## src/rtl/led_sequencer_pkg.sv

```systemverilog
// Shared definitions for the LED pattern sequencer: the mode select encoding,
// the FSM state encoding and small helpers that relate the two.
package led_sequencer_pkg;

    typedef enum logic [1:0] {
        ModeRotL   = 2'b00,
        ModeRotR   = 2'b01,
        ModeBounce = 2'b10,
        ModeBlink  = 2'b11
    } mode_e;

    typedef enum logic [2:0] {
        StIdle   = 3'd0,
        StRotL   = 3'd1,
        StRotR   = 3'd2,
        StBncUp  = 3'd3,
        StBncDn  = 3'd4,
        StBlkOn  = 3'd5,
        StBlkOff = 3'd6
    } state_e;

    // True when the running state already belongs to the selected pattern, so a
    // tick continues the pattern instead of restarting it.
    function automatic logic in_family(state_e st, mode_e m);
        logic hit;
        hit = 1'b0;
        unique case (m)
            ModeRotL:   hit = (st == StRotL);
            ModeRotR:   hit = (st == StRotR);
            ModeBounce: hit = (st == StBncUp) || (st == StBncDn);
            ModeBlink:  hit = (st == StBlkOn) || (st == StBlkOff);
            default:    hit = 1'b0;
        endcase
        return hit;
    endfunction

    function automatic state_e entry_state(mode_e m);
        state_e st;
        st = StIdle;
        unique case (m)
            ModeRotL:   st = StRotL;
            ModeRotR:   st = StRotR;
            ModeBounce: st = StBncUp;
            ModeBlink:  st = StBlkOn;
            default:    st = StIdle;
        endcase
        return st;
    endfunction

endpackage

```

## src/rtl/led_sequencer_if.sv

```systemverilog
// Pattern-control and LED-drive bundle between the board-side controller
// (master) and the sequencer (slave).
interface led_sequencer_if
    import led_sequencer_pkg::*;
#(
    parameter int unsigned LED_COUNT = 8
);

    logic                 div_in;
    logic                 enable;
    mode_e                mode;
    logic [LED_COUNT-1:0] leds;
    logic                 step_tick;
    logic                 wrap;

    modport master (
        output div_in,
        output enable,
        output mode,
        input  leds,
        input  step_tick,
        input  wrap
    );

    modport slave (
        input  div_in,
        input  enable,
        input  mode,
        output leds,
        output step_tick,
        output wrap
    );

endinterface

```

## src/rtl/led_sequencer_edge_sync.sv

```systemverilog
// Synchronizes the asynchronous divider wave and flags its rising edges with
// a combinational one-cycle rise strobe.
module edge_sync #(
    parameter int unsigned SYNC_STAGES = 2
) (
    input  logic clk,
    input  logic rst_n,
    input  logic d,
    output logic rise
);

    logic [SYNC_STAGES-1:0] sync_q;
    logic                   hist_q;

    always_ff @(posedge clk or negedge rst_n) begin
        if (!rst_n) begin
            sync_q <= '0;
            hist_q <= 1'b0;
        end else begin
            sync_q <= {sync_q[SYNC_STAGES-2:0], d};
            hist_q <= sync_q[SYNC_STAGES-1];
        end
    end

    assign rise = sync_q[SYNC_STAGES-1] & ~hist_q;

endmodule

```

## src/rtl/led_sequencer.sv

```systemverilog
// LED pattern sequencer: each synchronized rising edge of the divider wave
// advances a rotate/bounce/blink pattern on the LED outputs.
module led_sequencer
    import led_sequencer_pkg::*;
#(
    parameter int unsigned LED_COUNT   = 8,
    parameter int unsigned SYNC_STAGES = 2
) (
    input  logic            clk,
    input  logic            rst_n,
    led_sequencer_if.slave  bus
);

    localparam int unsigned N = LED_COUNT;

    localparam logic [N-1:0] LedsOne = {{(N-1){1'b0}}, 1'b1};
    localparam logic [N-1:0] LedsMsb = {1'b1, {(N-1){1'b0}}};
    localparam logic [N-1:0] LedsAll = {N{1'b1}};

    logic         rise;
    state_e       state_q;
    logic [N-1:0] leds_q;
    logic         tick_q;
    logic         wrap_q;

    logic [N-1:0] rot_l;
    logic [N-1:0] rot_r;
    logic [N-1:0] shl;
    logic [N-1:0] shr;
    logic [N-1:0] init_leds;

    edge_sync #(
        .SYNC_STAGES(SYNC_STAGES)
    ) u_edge_sync (
        .clk  (clk),
        .rst_n(rst_n),
        .d    (bus.div_in),
        .rise (rise)
    );

    always_comb begin
        rot_l = {leds_q[N-2:0], leds_q[N-1]};
        rot_r = {leds_q[0], leds_q[N-1:1]};
        shl   = leds_q << 1;
        shr   = leds_q >> 1;
    end

    always_comb begin
        init_leds = LedsOne;
        unique case (bus.mode)
            ModeRotL:   init_leds = LedsOne;
            ModeRotR:   init_leds = LedsMsb;
            ModeBounce: init_leds = LedsOne;
            ModeBlink:  init_leds = LedsAll;
            default:    init_leds = LedsOne;
        endcase
    end

    // All outputs are registered here; leds and wrap move only on a rise edge,
    // except that dropping enable blanks the LEDs on the very next edge.
    always_ff @(posedge clk or negedge rst_n) begin
        if (!rst_n) begin
            state_q <= StIdle;
            leds_q  <= '0;
            tick_q  <= 1'b0;
            wrap_q  <= 1'b0;
        end else begin
            tick_q <= rise;
            if (!bus.enable) begin
                state_q <= StIdle;
                leds_q  <= '0;
                wrap_q  <= 1'b0;
            end else if (!rise) begin
                wrap_q <= 1'b0;
            end else if (!in_family(state_q, bus.mode)) begin
                // Idle or a mode switch: start the selected pattern from scratch.
                state_q <= entry_state(bus.mode);
                leds_q  <= init_leds;
                wrap_q  <= 1'b0;
            end else begin
                case (state_q)
                    StRotL: begin
                        leds_q <= rot_l;
                        wrap_q <= (leds_q == LedsMsb);
                    end
                    StRotR: begin
                        leds_q <= rot_r;
                        wrap_q <= (leds_q == LedsOne);
                    end
                    StBncUp: begin
                        leds_q <= shl;
                        wrap_q <= 1'b0;
                        if (shl == LedsMsb) begin
                            state_q <= StBncDn;
                        end
                    end
                    StBncDn: begin
                        leds_q <= shr;
                        wrap_q <= (shr == LedsOne);
                        if (shr == LedsOne) begin
                            state_q <= StBncUp;
                        end
                    end
                    StBlkOn: begin
                        state_q <= StBlkOff;
                        leds_q  <= '0;
                        wrap_q  <= 1'b0;
                    end
                    StBlkOff: begin
                        state_q <= StBlkOn;
                        leds_q  <= LedsAll;
                        wrap_q  <= 1'b1;
                    end
                    default: begin
                        state_q <= StIdle;
                        leds_q  <= '0;
                        wrap_q  <= 1'b0;
                    end
                endcase
            end
        end
    end

    assign bus.leds      = leds_q;
    assign bus.step_tick = tick_q;
    assign bus.wrap      = wrap_q;

endmodule

```

## src/flat_wrapper.sv

```systemverilog
// flat-port wrapper written by rule: the top's interface ports become plain ports
module led_sequencer_flat import led_sequencer_pkg::*;
#(
    parameter int unsigned LED_COUNT   = 8,
    parameter int unsigned SYNC_STAGES = 2
)
  (clk, rst_n, bus_div_in, bus_enable, bus_mode, bus_leds, bus_step_tick, bus_wrap);
  led_sequencer_if #(.LED_COUNT(LED_COUNT)) bus_i ();
  input  logic clk;
  input  logic rst_n;
  input wire logic [$bits(bus_i.div_in)-1:0] bus_div_in;
  input wire logic [$bits(bus_i.enable)-1:0] bus_enable;
  input wire logic [$bits(bus_i.mode)-1:0] bus_mode;
  output wire logic [$bits(bus_i.leds)-1:0] bus_leds;
  output wire logic [$bits(bus_i.step_tick)-1:0] bus_step_tick;
  output wire logic [$bits(bus_i.wrap)-1:0] bus_wrap;
  assign bus_i.div_in = bus_div_in;
  assign bus_i.enable = bus_enable;
  assign bus_i.mode = bus_mode;
  assign bus_leds = bus_i.leds;
  assign bus_step_tick = bus_i.step_tick;
  assign bus_wrap = bus_i.wrap;
  led_sequencer #(.LED_COUNT(LED_COUNT), .SYNC_STAGES(SYNC_STAGES)) u_core (.clk(clk), .rst_n(rst_n), .bus(bus_i));
endmodule
```

## config.mk

```make
export PLATFORM = ihp-sg13g2
export DESIGN_NAME = led_sequencer_flat
export DESIGN_NICKNAME = d
export VERILOG_FILES = /design/src/rtl/led_sequencer_pkg.sv /design/src/rtl/led_sequencer_if.sv /design/src/rtl/led_sequencer_edge_sync.sv /design/src/rtl/led_sequencer.sv /design/src/flat_wrapper.sv
export SDC_FILE = /design/constraint.sdc
export NUM_CORES = 1
export LEC_CHECK = 0
export ABC_CLOCK_PERIOD_IN_PS = 2400
export BUFFER_PORTS_ARGS = -buffer_cell sg13g2_buf_1
export CORE_AREA = 18 18 81 84
export CTS_BUF_LIST = sg13g2_buf_4
export DETAILED_ROUTE_END_ITERATION = 7
export DIE_AREA = 0 0 99 102
export PLACE_DENSITY = 0.76
export SLEW_MARGIN = 25
export SYNTH_ARGS = -nofsm -noshare
export SYNTH_HDL_FRONTEND = slang
export SYNTH_SLANG_ARGS = --single-unit
```

## constraint.sdc

```tcl
create_clock -name clk -period 2.4 [get_ports clk]
set_input_delay 0 -clock clk [delete_from_list [all_inputs] [get_ports clk]]
set_output_delay 0 -clock clk [all_outputs]
set_load 0.05 [all_outputs]
```

==> flow_summary.ini <==
[final_layout]
final_common_cell = buf_1
antenna_cells = 0
final_nets = 187
layout-drive-gt1-share_pct = 7.82
layout_common_cells = 30 x buf_1, 28 x o21ai_1, 17 x a22oi_1, 16 x dfrbpq_1
final_cell_area_sq_mm = 0.00227
area_growth_pct = 7.76

[logic_synthesis]
synthSimpleGateAreaFrac_pct = 26.1
synth_nets = 157
ys_ff_latch = 16
yosys_warnings = 1
postSynthAreaPerCell_sq_um = 13.9
synth_comb_area_leader = simple AND/OR/NAND/NOR gates
synth_compound_area_share_pct = 25.8
synth.distinct_cells = 29
synthCells = 151
synthMuxAreaShare_pct = 0
synth-xor-area-share_pct = 0.690
yosysSeqAreaShare_pct = 37.3
syn_area_sq_mm = 0.00210

[power_and_ir_drop]
ir_worst_vdd_v = 0.00290
p_leak_nw = 118
pwr-share-seq_pct = 57.3
clkPwrFrac_pct = 19.1
power_frac_comb_pct = 23.6
p_sw_share_pct = 25.7
power.density_mw_per_mm2 = 306
p_sw_mw = 0.178
power.internal_mw = 0.515

[cts]
htree_levels = 2
cts_buffer_depth = 2
clkTransAtPathRegs_ps = 30
clock-sinks = 16
cts_tree = done
clock_latency_ps = 180
root_buffer = buf_4
cts_buffers = 5

[critical_path]
path_cells = buf_1 -> buf_1 -> nor2b_2 -> a22oi_1 -> a21o_2 -> a21oi_2 -> nand3_1 -> a22oi_1
critPathLaunchType = register
crit_arrival_ps = 1500
path_class = reg2reg
critPathMaxStageDelay_ps = 210
cp_slowest_cell = a21oi_2
r2r-start = u_core.state_q[0]$_DFFE_PN0P_
reg2reg_slack_ps = 940
end_kind = register
cp_max_fo = 8
r2r_end = u_core.state_q[2]$_DFFE_PN0P_
cp.required_ps = 2440
rr_worst_depth = 8

[floorplan]
start_util_pct = 52.5
pin_count = 16
rows = 17
die_x_um = 99
fp.dieH_um = 102
dieArea_sq_mm = 0.0101
core_area_sq_mm = 0.00401
tap_cells = 0

[sta]
maxSlewViolCount = 0
relSlewSlack_pct = 84.5
fmax_ghz = 0.686
min_period_ps = 1460
setup-violations-final = 0
setup_tns_ps = 0
tightest_slew_ps = 389
hold_violations = 0
whs_ps = 57.5
rsz0062_at_grt = no
drv_fanout = 0
period_share_pct = 60.7
finalClockSkew_ps = 4.33

[routing]
dr.pass1.iters = 4
drtIter0Drc = 137
drt-total-wl_mm = 4.28
viasPerCell = 6.80
drtAntennaViolNets = 0
routedWlPerCell_um = 23.9
vias = 1218
drc = 0

[placed_design]
dp_hpwl_mm = 3.26
io_buffers = 15
dpl_cell_area_sq_mm = 0.00218
gp_congestion = 0.459

[global_routing]
grt.total_usage_pct = 6.12
grt_max_degree = 9
antenna_found_initial = 0
gr-total-overflow = 0
grt_pass1_vias = 1113
grt_pass1_wl_mm = 6.87

[min_path]
min_from = bus_enable
min_path_cells = 3
holdCritPathClass = in2reg
min_to = u_core.bus.leds[7]$_DFFE_PN0P_

[run_status]
outcome = completed

[job]
cap_violations = 0
[state kept, by name, summed over array words and instances, names as in the netlist]
signal	count
u_core.bus.leds	8
u_core.bus.step_tick	1
u_core.bus.wrap	1
u_core.state_q	3
u_core.u_edge_sync.hist_q	1
u_core.u_edge_sync.sync_q	2
[worst max path at each step]
stage | from | end
after floorplan | u_core.bus.leds[4]$_DFFE_PN0P_ | u_core.state_q[1]$_DFFE_PN0P_
after global placement | u_core.state_q[1]$_DFFE_PN0P_ | u_core.state_q[2]$_DFFE_PN0P_
after detailed placement | u_core.state_q[0]$_DFFE_PN0P_ | u_core.state_q[2]$_DFFE_PN0P_
after CTS | u_core.state_q[0]$_DFFE_PN0P_ | u_core.state_q[2]$_DFFE_PN0P_
after global routing | u_core.state_q[0]$_DFFE_PN0P_ | u_core.state_q[2]$_DFFE_PN0P_
final | u_core.state_q[0]$_DFFE_PN0P_ | u_core.state_q[2]$_DFFE_PN0P_
[area by class of cell]
type | instances | area [sq um]
Clock buffer | 5 | 72.6
Sequential cell | 16 | 784
Inverter | 13 | 70.8
Fill cell | 230 | 1740
Timing Repair Buffer | 31 | 234
Multi-Input combinational cell | 114 | 1110
[kinds of logic after synthesis]
family / Yosys count
AO/OA/AOI/OAI: 54
XOR/XNOR: 1
buffers and inverters: 21
flip-flops: 16
AND/OR/NAND/NOR: 59
[per-layer routing]
layer / GRT usage (%) / vias up / wire length (um)
Metal5: 0 / - / 0
Metal4: 0 / 0 / 148
Metal3: 8.58 / 49 / 1760
Metal2: 16.7 / 565 / 2380
Metal1: - / 604 / -
[worst max-delay path, delay by kind of cell, from the launching register on]
family / cells / cell delay [ps]
AO/OA/AOI/OAI: 4 / 580
buffers and inverters: 2 / 290
AND/OR/NAND/NOR: 2 / 250
flip-flops: 1 / 200
[stage by stage]
step	instances	util, %	setup slack, ps	power [mW]
floorplan	151	-	1210	0.531
global placement	173	54.3	1030	0.556
detailed placement	173	54.3	975	0.560
CTS	179	56.6	957	0.694
global route	179	56.6	779	0.721
finish	179	56.6	943	0.693
[repair_timing]
item                       in CTS  in global routing
setup endpoints to repair       0                  0
setup buffers                   0                  0
hold buffers                    1                  0
resized for setup               0                  0
hold endpoints to repair        1                  0
[power groups by stage]
stage	clock, mW	combinational [mW]	sequential [mW]
after floorplan	0	0.111	0.420
after global placement	0	0.157	0.399
after detailed placement	0	0.160	0.400
after CTS	0.136	0.162	0.397
after global routing	0.145	0.178	0.399
final	0.132	0.164	0.397
[cell usage after synthesis]
master	instances	area [sq um]
inv_1	13	70.8
nand2b_2	1	14.5
o21ai_1	28	254
nor2b_1	4	36.3
nand2b_1	8	72.6
a22oi_1	17	184
nor2b_2	3	38.1
and3_1	1	12.7
nand3_1	9	81.6
a21o_2	1	14.5
dfrbpq_1	16	784
and2_1	4	36.3
and2_2	1	10.9
buf_4	2	29.0
nor2_1	13	94.3
a221oi_1	2	29.0
nand3b_1	2	25.4
nand4_1	1	10.9
a21oi_1	5	45.4
buf_16	1	45.4
nor3_2	1	16.3
a21oi_2	1	14.5
nor4_1	1	10.9
nor4_2	1	21.8
buf_1	3	21.8
xor2_1	1	14.5
buf_8	2	47.2
nand2_1	8	58.1
or2_1	1	9.07
Note: power is estimated with default switching activity, not from simulation.
